<file path="src/rtl/loopback_selftest_if.sv">
// Pad-side bus of the loopback self-test harness: control, pattern out,
// looped-back data in, and run status.
interface loopback_selftest_if #(
   parameter int unsigned WIDTH    = 40,
   parameter int unsigned CHANNELS = 2,
   parameter int unsigned ERR_W    = 16
);
   logic                         start;
   logic [1:0]                   mode;
   logic [CHANNELS*WIDTH-1:0]    in_data;
   logic [CHANNELS*WIDTH-1:0]    out_data;
   logic                         busy;
   logic                         done;
   logic                         passed;
   logic [ERR_W-1:0]             err_count;
   logic [CHANNELS-1:0]          err_chan;

   modport master (
      output start, mode, in_data,
      input  out_data, busy, done, passed, err_count, err_chan
   );

   modport slave (
      input  start, mode, in_data,
      output out_data, busy, done, passed, err_count, err_chan
   );
endinterface

</file>
<file path="src/rtl/loopback_selftest.sv">
// Multi-channel loopback self-test: drives a mode-selected pattern per channel,
// checks the looped-back data after LOOP_LAT cycles and counts bad beats.
module loopback_selftest #(
   parameter int unsigned WIDTH     = 40,
   parameter int unsigned CHANNELS  = 2,
   parameter int unsigned LOOP_LAT  = 1,
   parameter int unsigned RUN_BEATS = 256,
   parameter int unsigned ERR_W     = 16
) (
   input  logic         clk,
   input  logic         reset,
   loopback_selftest_if.slave bus
);

   localparam int unsigned BW     = (RUN_BEATS > 1) ? $clog2(RUN_BEATS) : 1;
   localparam int unsigned DW     = 3;
   localparam int unsigned DATA_W = CHANNELS * WIDTH;

   typedef enum logic [1:0] {S_IDLE, S_RUN, S_DRAIN, S_DONE} state_e;

   state_e              state_q, state_d;
   logic [1:0]          mode_q, mode_d;
   logic [BW-1:0]       beat_q, beat_d;
   logic [DW-1:0]       drain_q, drain_d;
   logic [DATA_W-1:0]   out_q, out_d;
   logic [ERR_W-1:0]    err_q, err_d;
   logic [CHANNELS-1:0] chan_q, chan_d;
   logic                busy_q, busy_d;
   logic                done_q, done_d;
   logic                passed_q, passed_d;
   logic [CHANNELS-1:0] mism_c;
   logic                cmp_valid_c;
   logic [BW-1:0]       cmp_beat_c;

   // Pattern for one channel; index arithmetic wraps at the beat-counter width.
   function automatic logic [WIDTH-1:0] pat(input logic [1:0] md, input logic [BW-1:0] b,
                                            input int c);
      logic [BW-1:0]  s;
      logic [WIDTH-1:0] v;
      int unsigned    idx;
      s   = b + BW'(c);
      idx = 32'(s) % WIDTH;
      case (md)
         2'd0:    v = WIDTH'(s);
         2'd1:    v = WIDTH'(1) << idx;
         2'd2:    v = b[0] ? '1 : '0;
         default: v = ~WIDTH'(s);
      endcase
      return v;
   endfunction

   function automatic logic [DATA_W-1:0] pat_all(input logic [1:0] md, input logic [BW-1:0] b);
      logic [DATA_W-1:0] v;
      v = '0;
      for (int c = 0; c < int'(CHANNELS); c++) v[c*WIDTH +: WIDTH] = pat(md, b, c);
      return v;
   endfunction

   // Delay line carrying (valid, beat) from the pattern output to the compare point.
   if (LOOP_LAT == 0) begin : g_nolat
      assign cmp_valid_c = (state_q == S_RUN);
      assign cmp_beat_c  = beat_q;
   end else begin : g_lat
      logic [LOOP_LAT-1:0] pv_q;
      logic [BW-1:0]       pb_q [LOOP_LAT];
      always_ff @(posedge clk) begin
         if (reset) begin
            pv_q <= '0;
            for (int i = 0; i < int'(LOOP_LAT); i++) pb_q[i] <= '0;
         end else begin
            pv_q[0] <= (state_q == S_RUN);
            pb_q[0] <= beat_q;
            for (int i = 1; i < int'(LOOP_LAT); i++) begin
               pv_q[i] <= pv_q[i-1];
               pb_q[i] <= pb_q[i-1];
            end
         end
      end
      assign cmp_valid_c = pv_q[LOOP_LAT-1];
      assign cmp_beat_c  = pb_q[LOOP_LAT-1];
   end

   always_ff @(posedge clk) begin
      if (reset) begin
         state_q  <= S_IDLE;
         mode_q   <= '0;
         beat_q   <= '0;
         drain_q  <= '0;
         out_q    <= '0;
         err_q    <= '0;
         chan_q   <= '0;
         busy_q   <= 1'b0;
         done_q   <= 1'b0;
         passed_q <= 1'b0;
      end else begin
         state_q  <= state_d;
         mode_q   <= mode_d;
         beat_q   <= beat_d;
         drain_q  <= drain_d;
         out_q    <= out_d;
         err_q    <= err_d;
         chan_q   <= chan_d;
         busy_q   <= busy_d;
         done_q   <= done_d;
         passed_q <= passed_d;
      end
   end

   always_comb begin
      state_d = state_q;
      mode_d  = mode_q;
      beat_d  = beat_q;
      drain_d = drain_q;
      out_d   = '0;
      err_d   = err_q;
      chan_d  = chan_q;
      mism_c  = '0;

      for (int c = 0; c < int'(CHANNELS); c++)
         mism_c[c] = cmp_valid_c && (bus.in_data[c*WIDTH +: WIDTH] != pat(mode_q, cmp_beat_c, c));
      if (cmp_valid_c) begin
         chan_d = chan_q | mism_c;
         if ((|mism_c) && (err_q != '1)) err_d = err_q + ERR_W'(1);
      end

      case (state_q)
         S_IDLE, S_DONE: begin
            if (bus.start) begin
               state_d = S_RUN;
               mode_d  = bus.mode;
               beat_d  = '0;
               err_d   = '0;
               chan_d  = '0;
               out_d   = pat_all(bus.mode, '0);
            end
         end
         S_RUN: begin
            if (beat_q == BW'(RUN_BEATS - 1)) begin
               beat_d  = '0;
               drain_d = '0;
               state_d = (LOOP_LAT == 0) ? S_DONE : S_DRAIN;
            end else begin
               beat_d = beat_q + BW'(1);
               out_d  = pat_all(mode_q, beat_q + BW'(1));
            end
         end
         S_DRAIN: begin
            if (drain_q == DW'(LOOP_LAT - 1)) state_d = S_DONE;
            else                              drain_d = drain_q + DW'(1);
         end
         default: state_d = S_IDLE;
      endcase

      busy_d   = (state_d == S_RUN) || (state_d == S_DRAIN);
      done_d   = (state_d == S_DONE);
      passed_d = done_d && (err_d == '0);
   end

   assign bus.out_data  = out_q;
   assign bus.busy      = busy_q;
   assign bus.done      = done_q;
   assign bus.passed    = passed_q;
   assign bus.err_count = err_q;
   assign bus.err_chan  = chan_q;

endmodule

</file>
<file path="src/flat_wrapper.sv">
// flat-port wrapper written by rule: the top's interface ports become plain ports
module loopback_selftest_flat 
#(
   parameter int unsigned WIDTH     = 40,
   parameter int unsigned CHANNELS  = 2,
   parameter int unsigned LOOP_LAT  = 1,
   parameter int unsigned RUN_BEATS = 256,
   parameter int unsigned ERR_W     = 16
)
  (clk, reset, bus_start, bus_mode, bus_in_data, bus_out_data, bus_busy, bus_done, bus_passed, bus_err_count, bus_err_chan);
  loopback_selftest_if #(.WIDTH(WIDTH), .CHANNELS(CHANNELS), .ERR_W(ERR_W)) bus_i ();
  input  logic clk;
  input  logic reset;
  input wire logic [$bits(bus_i.start)-1:0] bus_start;
  input wire logic [$bits(bus_i.mode)-1:0] bus_mode;
  input wire logic [$bits(bus_i.in_data)-1:0] bus_in_data;
  output wire logic [$bits(bus_i.out_data)-1:0] bus_out_data;
  output wire logic [$bits(bus_i.busy)-1:0] bus_busy;
  output wire logic [$bits(bus_i.done)-1:0] bus_done;
  output wire logic [$bits(bus_i.passed)-1:0] bus_passed;
  output wire logic [$bits(bus_i.err_count)-1:0] bus_err_count;
  output wire logic [$bits(bus_i.err_chan)-1:0] bus_err_chan;
  assign bus_i.start = bus_start;
  assign bus_i.mode = bus_mode;
  assign bus_i.in_data = bus_in_data;
  assign bus_out_data = bus_i.out_data;
  assign bus_busy = bus_i.busy;
  assign bus_done = bus_i.done;
  assign bus_passed = bus_i.passed;
  assign bus_err_count = bus_i.err_count;
  assign bus_err_chan = bus_i.err_chan;
  loopback_selftest #(.WIDTH(WIDTH), .CHANNELS(CHANNELS), .LOOP_LAT(LOOP_LAT), .RUN_BEATS(RUN_BEATS), .ERR_W(ERR_W)) u_core (.clk(clk), .reset(reset), .bus(bus_i));
endmodule
</file>
<file path="config.mk">
export PLATFORM = ihp-sg13g2
export DESIGN_NAME = loopback_selftest_flat
export DESIGN_NICKNAME = d
export VERILOG_FILES = /design/src/rtl/loopback_selftest_if.sv /design/src/rtl/loopback_selftest.sv /design/src/flat_wrapper.sv
export SDC_FILE = /design/constraint.sdc
export NUM_CORES = 1
export LEC_CHECK = 0
export BUFFER_PORTS_ARGS = -buffer_cell sg13g2_buf_4
export CAP_MARGIN = 5
export CORE_MARGIN = 30
export CORE_UTILIZATION = 40
export CTS_BUF_LIST = sg13g2_buf_8
export DETAILED_ROUTE_END_ITERATION = 12
export SLEW_MARGIN = 20
export SYNTH_ARGS = -nofsm -noshare
export SYNTH_HDL_FRONTEND = slang
export SYNTH_SLANG_ARGS = --single-unit
export TNS_END_PERCENT = 1
</file>
<file path="constraint.sdc">
create_clock -name clk -period 3.2 [get_ports clk]
set_clock_uncertainty 0.05 [all_clocks]
set_input_delay 0.16 -clock clk [delete_from_list [all_inputs] [get_ports clk]]
set_output_delay 0.16 -clock clk [all_outputs]
set_load 0.02 [all_outputs]
</file>
# == Yosys cells after proc, flatten, opt, wreduce, memory -nomap -nowiden ==
# Memories as Yosys holds them, arrays and structs flattened.
# Cells that the tools add are included.
# totals
ff_bits,117
ramBits,8
output_inout_bits,101
n_memories,1
# mem_list
memory,depth,width,rd,rd_ports_with_merged_regs,write_ports,line,source
u_core.g_lat.pb_q,1,8,1,0,1,loopback_selftest.sv:65,logic [BW-1:0] pb_q [LOOP_LAT];
# classes
n_addsub,5
div_mod_pow,4
n_eq_ne,17
n_shift,4
muxes,33
bitwise_logic,5
n_reduce_logical,19
# op_table
operator,n
$pmux 40 s3,5
$mux 80,2
$not 8->40,4
$pmux 80 s2,1
$shl 1x32->40 const A,4
$mod 8x6->32 const B,4
$mux 40,2
$ne 40x40->1,2
$pmux 40 s2,1
$mux 16,4
$add 8x1->8 const B,3
$mux 8,3
$add 16x1->16 const B,1
$logic_not 16->1,1
$ne 16x16->1 const B,1
$pmux 8 s2,1
$eq 2x2->1 const B,6
$mux 2,6
$eq 2x1->1 const B,4
$eq 8x8->1 const B,1
$reduce_or 8->1,1
$logic_not 2->1,3
$mux 3,2
$ne 2x2->1 const B,3
other kinds (12),22

# == Depth between registers and ports, before layout ==
# Gate-level depths: netlist of run 1.
# logic_depth
depth_word,14
mapped_depth,19

# == Worst setup path after synthesis of run 1 ==
# No wires, ideal clock.
# synth_path
path_type,reg-to-reg
from,memory u_core.g_lat.pb_q[0][3] in the netlist's numbering
to,register u_core.passed_q (netlist: u_core.bus.passed)
setup_time_ns,0.129
t_arrival_ns,2.315
required_time_ns,3.021
slack_ns,0.706
path_stages_with_launch,19
n_path_buf,6
period_less_slack_ns,2.494
cell_sequence,dfrbpq_1 -> buf_8 -> xor2_1 -> a221oi_1 -> buf_4 -> a21o_1 -> buf_4 -> and3_1 -> nor4_2 -> and4_1 -> nand4_1 -> or4_1 -> buf_4 -> or3_1 -> buf_4 -> and3_1 -> buf_4 -> or4_1 -> a22oi_1
# synth_lines
element,line,source
"start, declared",loopback_selftest.sv:65,
"end signal, assigned",loopback_selftest.sv:105,passed_q <= passed_d;
"end, declared",loopback_selftest.sv:30,"logic passed_q, passed_d;"

==> impl_metrics.ini, run 1 <==
[run_status]
outcome = complete, but fails checks
violations = max-fanout violations

[clocking]
cts-buffers-inserted = 17
root_buffer = buf_8
path_clk_slew_ns = 0.03
ctsLongestPathBuffers = 2
clock_latency_ns = 0.24
clock_sinks = 95
cts_tree = done
ctsHtreeMaxLevel = 4

[place]
placed_cells = 1679
pre_cts_slack_ns = 0.161
gp_congestion = 0.589
dpl.hpwl_microns = 43600
portBuffers = 185

[die]
num_io_pins = 186
rows = 55
die_x_microns = 268
die-area_sq_mm = 0.0719
nWellTaps = 0
start_util_pct = 40.1
die_y_microns = 268
coreArea_sq_mm = 0.0432

[sta]
period_share_pct = 96.3
setup_viol = 0
tightest_slew_ns = 0.616
timing.fmax_mhz = 324
rsz0062_at_grt = no
drv_fanout = 1
tns_ns = 0
period_minus_slack_ns = 3.08
drv_slew = 0
slew_headroom_pct = 75.4
hold_violations = 0
setup_slack_ns = 0.117

[drt]
dr.pass1.iters = 5
avgRoutedWirePerCell_microns = 30.3
via_per_inst = 6.52
ant_nets = 0
drt_iter0_drc = 858
dr_total_vias = 11100
drcViolationCount = 0
drt-total-wl_microns = 51600

[setup_path]
critical_path_class = reg -> reg
rr_startpoint = u_core.g_lat.pb_q[0][4]
crit_path_end_kind = flop
required_ns = 3.26
path_cells = buf_1, inv_1, nor4_1, a21o_1, buf_1, a22oi_1, mux2_1, a221oi_1, nand3_1, or4_1, or3_1, and3_1, or4_1, a22oi_1
slowest_stage = or4_1
path_max_fanout = 7
max_stage_delay_ns = 0.32
start_kind = flop
arrival_ns = 3.14
startpoint = u_core.g_lat.pb_q[0][4]

[grt]
track_usage_pct = 9.21
overflow = 0
grt_start_max_net_pins = 17
antenna_found_initial = 0
grt_pass1_wl_microns = 76800
grt_pass1_vias = 10700

[cells_and_area]
area_delta_synth_final_pct = 19.4
seqCellArea_sq_mm = 0.00465
final_core_util_pct = 47.9
fin_nets = 1787
drive_gt1_share_pct = 12.5
final_cells = 1701
nFillCells = 2714
diodes = 0
multiInputGateArea_sq_mm = 0.0108

[pwr]
leakage_nw = 1490
power_mw = 2.79
peakVddDrop_mv = 5.63
power_density_mw_per_mm2 = 135

[yosys]
yosysTopAreaCell = dfrbpq_1
avgSynthCellArea_sq_um = 12.1
synth_cell_types = 37
synth_top_area_share_pct = 26.9
yosysSeqAreaShare_pct = 26.9
ys_warn_count = 1
syn_inst = 1435
ys_ff_latch = 95
ys.flop_type = dfrbpq_1
synth_area_sq_mm = 0.0173
yosys-top-cells-area = dfrbpq_1, a21oi_1, o21ai_1

[min_path]
hp-class = in -> reg
worstHoldStart = bus_mode[0]

[job]
max-cap-violations = 0
==> through the flow <==
step           hold WS, ns  area [sq um]
2_1_floorplan        0.185         18000
3_3_place_gp         0.236         20200
3_5_place_dp         0.238         20200
4_1_cts             0.0811         20700
5_1_grt             0.0539         20700
6_report             0.112         20700
==> critical path, delay by kind of cell, from the launching register on <==
family / cells / cell delay, ns
simple gates: 6 / 1.39
compound gates: 4 / 0.57
buf+inv: 3 / 0.54
flops: 1 / 0.27
mux: 1 / 0.13
==> cells in the mapped netlist (2+ instances only) <==
library cell  number
or4_1             12
nor4_1            32
nand4_1           31
inv_1             46
mux4_1             2
nand3b_1           7
a21o_1            26
o21ai_1          147
nor2b_1           43
buf_8              5
buf_1            150
nor3_1            55
and3_1            15
nor3_2             2
buf_4             13
or2_1             17
a22oi_1           55
a21oi_1          150
buf_2             22
a221oi_1          40
xor2_1            11
nand2_1          113
mux2_1            21
dfrbpq_1          95
and4_1            10
nor2_2             2
or3_1             13
xnor2_1           32
nand2b_1          36
nand3_1           42
nor2_1           150
and2_1            35
==> cells by family after synthesis <==
family                    share of synthesized area (%)
and+or+nand+nor                                    31.9
AOI/OAI and AO/OA                                  24.3
buffers and inverters                              10.6
DFF                                                26.9
xor gates and xnor gates                           3.60
muxes                                              2.64
other                                            0.0419
==> worst paths after layout <==
| check | to | slack, ns | cells after the start |
|---|---|---|---|
| setup / recovery | u_core.bus.passed | 0.12 | 14 |
| hold / removal | u_core.bus.out_data[0] | 0.11 | 3 |
| setup reg to reg | u_core.bus.passed | 0.12 | 14 |
| hold reg to reg | u_core.bus.err_chan[1] | 0.24 | 2 |
==> state kept, by name, summed over array words and instances, names as in the netlist, 2 cells and up <==
signal / flops
u_core.mode_q: 2
u_core.beat_q: 8
u_core.bus.err_chan: 2
u_core.g_lat.pb_q: 8
u_core.state_q: 2
u_core.drain_q: 3
u_core.bus.out_data: 50
u_core.bus.err_count: 16
==> area by class of cell <==
cell class	instances	area share, %
multi-input cells	1103	52.4
flip-flops and latches	95	22.5
repair buffers	344	18.6
tie cells	95	3.33
clock buffers	17	1.94
inverters	46	1.21
clock inverters	1	0.0263
==> placed cells by master, fill, tap and decap left out, types with 43 or more instances in the layout <==
cell and count:
tiehi 95, nor3_1 55, nor2b_1 43, nor2_1 149, nand2_1 113, a22oi_1 55
dfrbpq_1 95, a21oi_1 150, o21ai_1 147, buf_1 156, inv_1 47, buf_4 186
==> timing repair <==
action                                  CTS  global route
endpoints found under the setup margin    0             6
setup buffers                             0             3
hold endpoints to repair                  2             0
resized for setup                         0             1
hold buffers                              1             0
==> metal layers <==
metal   global-route usage (%)  wire length [microns]  vias up
Metal3                    14.5                  23000      470
Metal1                       -                      -     5517
Metal4                   0.673                   3650        3
Metal5                       0                     25        -
Metal2                    22.5                  24900     5107
==> power by group <==
part	internal, mW	switching, mW	total [mW]
registers	1.65	0.0134	1.66
clock network	0.388	0.310	0.700
logic	0.178	0.251	0.429
Note: power is estimated with default switching activity, not from simulation.
==> run 2: changes to the inputs <==
Settings changed: CELL_PAD_IN_SITES_DETAIL_PLACEMENT set to 0, CELL_PAD_IN_SITES_GLOBAL_PLACEMENT set to 1, PLACE_DENSITY_LB_ADDON set to 0.1.
==> run 2 against run 1 <==
Compared with the run above: the flow still finishes with violations (max-fanout violations); final area up 0.45%; power up 0.84%; sequential power about the same; non-clock buffer count up 9; first-iteration DRC count up 27%; die area unchanged; highest routed layer unchanged.
==> impl_metrics.ini, run 2 (synthesis gave the netlist of run 1 again) <==
[grt]
grt_pass1_vias = 10900
track_usage_pct = 9.82
antenna_found_initial = 0
grt_pass1_wl_microns = 81200
overflow = 0
grt_start_max_net_pins = 17

[die]
num_io_pins = 186
die_x_microns = 268
die_y_microns = 268
coreArea_sq_mm = 0.0432
start_util_pct = 40.1
rows = 55
die-area_sq_mm = 0.0719
nWellTaps = 0

[cells_and_area]
diodes = 0
seqCellArea_sq_mm = 0.00465
largest_reg_flops = 50
area_delta_synth_final_pct = 19.9
fin_nets = 1796
nFillCells = 2741
layout_commonest_cell = buf_4
layout_common_cells = buf_4, buf_1, a21oi_1, nor2_1, o21ai_1
multiInputGateArea_sq_mm = 0.0108
drive_gt1_share_pct = 13.1
fin_area_sq_mm = 0.0208

[sta]
period_minus_slack_ns = 3.00
timing.fmax_mhz = 333
setup_slack_ns = 0.199
slew_headroom_pct = 75.9
hold_violations = 0
drv_fanout = 1
setup_viol = 0
drv_slew = 0
tns_ns = 0
rsz0062_at_grt = no
period_share_pct = 93.8
tightest_slew_ns = 0.605

[clocking]
path_clk_slew_ns = 0.04
ctsLongestPathBuffers = 2
cts_tree = done
clock_latency_ns = 0.24
clock_sinks = 95
root_buffer = buf_8
ctsHtreeMaxLevel = 4
cts-buffers-inserted = 17

[drt]
drcViolationCount = 0
ant_nets = 0
route.metal3.wl_microns = 24500
dr.pass1.iters = 5
dr_total_vias = 11500
via_per_inst = 6.71
route.metal4.wl_microns = 3500
avgRoutedWirePerCell_microns = 32.4
drt_iter0_drc = 1086
drt-total-wl_microns = 55300
metal2Wirelength_microns = 27100

[place]
place_area_sq_mm = 0.0203
gp_congestion = 0.569
dpl.hpwl_microns = 46000
portBuffers = 185
pre_cts_slack_ns = 0.156

[setup_path]
crit_path_end_kind = flop
critical_path_class = reg -> reg
arrival_ns = 3.05
r2r_setup_slack_ns = 0.20
required_ns = 3.25
start_kind = flop
path_max_fanout = 8

[min_path]
hp-class = in -> reg

[pwr]
peakVddDrop_mv = 3.84
power_density_mw_per_mm2 = 135
leakage_nw = 1490

[run_status]
violations = max-fanout violations
outcome = complete, but fails checks

[job]
max-cap-violations = 0
## run 2: changes by cell type in the layout (fill, tap and decap cells not counted), sizes merged
cell / delta
buf: +9
## run 2: power by group
| part | switching, mW | total (mW) | internal, mW |
|---|---|---|---|
| combinational | 0.255 | 0.433 | 0.179 |
| sequential | 0.0141 | 1.66 | 1.65 |
| clock | 0.329 | 0.718 | 0.389 |
| total | 0.597 | 2.81 | 2.21 |
## run 2: timing repair
action | CTS | global route
endpoints found under the hold margin | 0 | 1
gates resized for setup | 0 | 4
setup buffers | 0 | 10
endpoints found under the setup margin | 0 | 14
hold buffers | 0 | 1
## run 2: metrics by stage
stage / power [mW] / utilization (%) / hold WS, ns / cells
2_1_floorplan: 1.90 / - / 0.185 / 1529
3_3_place_gp: 2.11 / 46.9 / 0.238 / 1681
3_5_place_dp: 2.10 / 46.9 / 0.236 / 1681
4_1_cts: 2.83 / 47.8 / 0.00492 / 1699
5_1_grt: 2.92 / 48.1 / 0.0606 / 1710
6_report: 2.81 / 48.1 / 0.0944 / 1710
## run 2: layout make-up
type	count	share of cell area (%)
Multi-Input combinational cell	1103	52.2
Sequential cell	95	22.4
Timing Repair Buffer	353	19.0
Tie cell	95	3.32
Clock buffer	17	1.93
Inverter	46	1.20
Clock inverter	1	0.0262
## run 2: worst paths after layout
path / from / to / cells past startpoint
setup / recovery: u_core.g_lat.pb_q[0][0] / u_core.bus.passed / 14
hold reg to reg: u_core.bus.err_chan[1] / u_core.bus.err_chan[1] / 2
hold / removal: bus_mode[1] / u_core.mode_q[1] / 3
setup reg to reg: u_core.g_lat.pb_q[0][0] / u_core.bus.passed / 14
## run 2: per-layer routing
metal | global-route usage (%) | part of all wire (%) | up-vias
Metal1 | - | - | 5547
Metal2 | 24.1 | 49 | 5390
Metal3 | 15.4 | 44 | 493
Metal4 | 0.655 | 6.3 | 43
Metal5 | 0.0571 | 0.46 | -
## run 2: worst max-delay path, stage by stage (launching register included)
cell and delay [ns]:
dfrbpq_1 0.25, buf_1 0.19, buf_1 0.15, nand2b_1 0.21, nor2_1 0.44, nand2_1 0.17, mux4_1 0.26, a21oi_1 0.11
nand3_1 0.12, or4_1 0.26, or3_1 0.19, buf_1 0.11, a221oi_1 0.16, or4_1 0.13, a22oi_1 0.06
==> run 3: changes to the inputs <==
Settings changed: ABC_AREA set to 1.
==> run 3 against run 2 <==
Compared with the run above: the flow still finishes with violations (max-fanout violations); sequential share of layout area grew 3.1 points; highest routed layer unchanged; synthesized cell count shrank 17%; power shrank 1.5%; critical endpoint unchanged; flip-flop and latch count is the same; final area shrank 12%; sequential power is essentially flat; largest power group unchanged.
==> impl_metrics.ini, run 3 <==
[yosys]
yosysSeqAreaShare_pct = 32.8
synth_top_area_share_pct = 32.8
avgSynthCellArea_sq_um = 11.9
syn_inst = 1191
ys_warn_count = 1
yosys-top-cells-area = dfrbpq_1, nand2_1, nand3_1
ys.flop_type = dfrbpq_1
ys_ff_latch = 95
yosysMostFrequentCell = nand2_1
yosysTopAreaCell = dfrbpq_1
netlist_top_cells_count = nand2_1, nor2_1, inv_1
synth_area_sq_mm = 0.0142
synth_cell_types = 35

[sta]
tightest_slew_ns = 0.395
drv_fanout = 1
setup_viol = 0
timing.fmax_mhz = 330
rsz0062_at_grt = yes
hold_violations = 0
period_minus_slack_ns = 3.03
tns_ns = 0
period_share_pct = 94.8
slew_headroom_pct = 84.3
drv_slew = 0
hold_slack_ns = 0.0387

[drt]
drt-total-wl_microns = 37500
ant_nets = 0
metal2Wirelength_microns = 18300
dr_total_vias = 8149
drt_iter0_drc = 310
via_per_inst = 5.39
route.metal3.wl_microns = 18600
dr.pass1.iters = 4
avgRoutedWirePerCell_microns = 24.8
drcViolationCount = 0
top_layer = Metal5
route.metal4.wl_microns = 620

[die]
die_y_microns = 248
start_util_pct = 40.8
rows = 49
die_x_microns = 248
nWellTaps = 0
die-area_sq_mm = 0.0617
coreArea_sq_mm = 0.0349
num_io_pins = 186

[setup_path]
rr_worst_depth = 33
critical_path_class = reg -> reg
start_kind = flop
arrival_ns = 3.10
path_max_fanout = 8
max_stage_delay_ns = 0.22
slowest_stage = dfrbpq_1
required_ns = 3.27
crit_path_end_kind = flop

[run_status]
violations = max-fanout violations
outcome = complete, but fails checks

[cells_and_area]
drive_gt1_share_pct = 22.4
fin_nets = 1598
area_delta_synth_final_pct = 28.4
diodes = 0
nFillCells = 2144
layout_common_cells = nand2_1, buf_4, nor2_1, inv_1, nand3_1
largest_reg_flops = 50
final_cells = 1512
fin_area_sq_mm = 0.0182
layout_commonest_cell = nand2_1

[job]
max-cap-violations = 0

[min_path]
hp-class = in -> reg
hold_depth = 2

[clocking]
ctsLongestPathBuffers = 2
clock_latency_ns = 0.23
clock_sinks = 95
root_buffer = buf_8
cts_tree = done
postCtsHoldBufs = 0
ctsHtreeMaxLevel = 4
path_clk_slew_ns = 0.03
cts-buffers-inserted = 17

[pwr]
power_density_mw_per_mm2 = 152
peakVddDrop_mv = 3.58
leakage_nw = 1130
power_mw = 2.77

[place]
dpl.hpwl_microns = 32700
place_area_sq_mm = 0.0175
portBuffers = 185
placed_cells = 1474
gp_congestion = 0.584

[grt]
antenna_found_initial = 0
track_usage_pct = 7.95
overflow = 0
grt_pass1_vias = 8475
grt_pass1_wl_microns = 56300
grt_start_max_net_pins = 17
==> run 3: power breakdown <==
group          internal (mW)  switching, mW  total [mW]
Sequential              1.65         0.0144        1.67
Clock                  0.388          0.293       0.682
Combinational          0.182          0.240       0.422
Total                   2.22          0.547        2.77
==> run 3: per-stage QoR <==
step	setup slack (ns)	util, %
5_1_grt	-0.117	52.3
6_report	0.165	52.3
2_1_floorplan	0.604	-
3_3_place_gp	0.160	50.2
4_1_cts	0.108	51.4
3_5_place_dp	0.126	50.2
==> run 3: worst max-delay path: cells and delay by family (launching register included) <==
kind | cells | cell delay, ns
buf+inv | 3 | 0.30
compound gates | 2 | 0.21
flops | 1 | 0.22
simple gates | 28 | 2.12
==> run 3: per-layer routing <==
| layer | up-vias | GRT usage (%) |
|---|---|---|
| Metal5 | - | 0 |
| Metal4 | 2 | 0.0421 |
| Metal3 | 99 | 14.3 |
| Metal2 | 3605 | 17.8 |
| Metal1 | 4443 | - |
==> run 3: cell families after synthesis <==
logic type	Yosys count	synth area share [%]
compound gates	205	13.8
xor+xnor	59	6.03
buf+inv	210	10.4
flops	95	32.8
other cells	1	0.0511
simple gates	621	36.9
==> run 3: path summary, 6_finish.rpt <==
path	from	end	slack (ns)
max reg2reg	u_core.g_lat.pb_q[0][6]	u_core.bus.passed	0.17
min	reset	u_core.state_q[1]	0.04
max	u_core.g_lat.pb_q[0][6]	u_core.bus.passed	0.17
min reg2reg	u_core.drain_q[2]	u_core.drain_q[2]	0.24
==> run 3: area by class of cell <==
cell class	instances	area [sq um]	area share (%)
clock inverters	1	5.44	0.0298
flip-flops and latches	95	4660	25.5
clock buffers	17	401	2.20
inverters	122	708	3.88
repair buffers	297	3590	19.7
multi-input cells	885	8190	44.9
tie cells	95	689	3.78
==> run 3: timing repair <==
item                                    4_1_cts  5_1_grt
endpoints found under the setup margin        0       35
setup buffers                                 0       20
resized for setup                             0       39
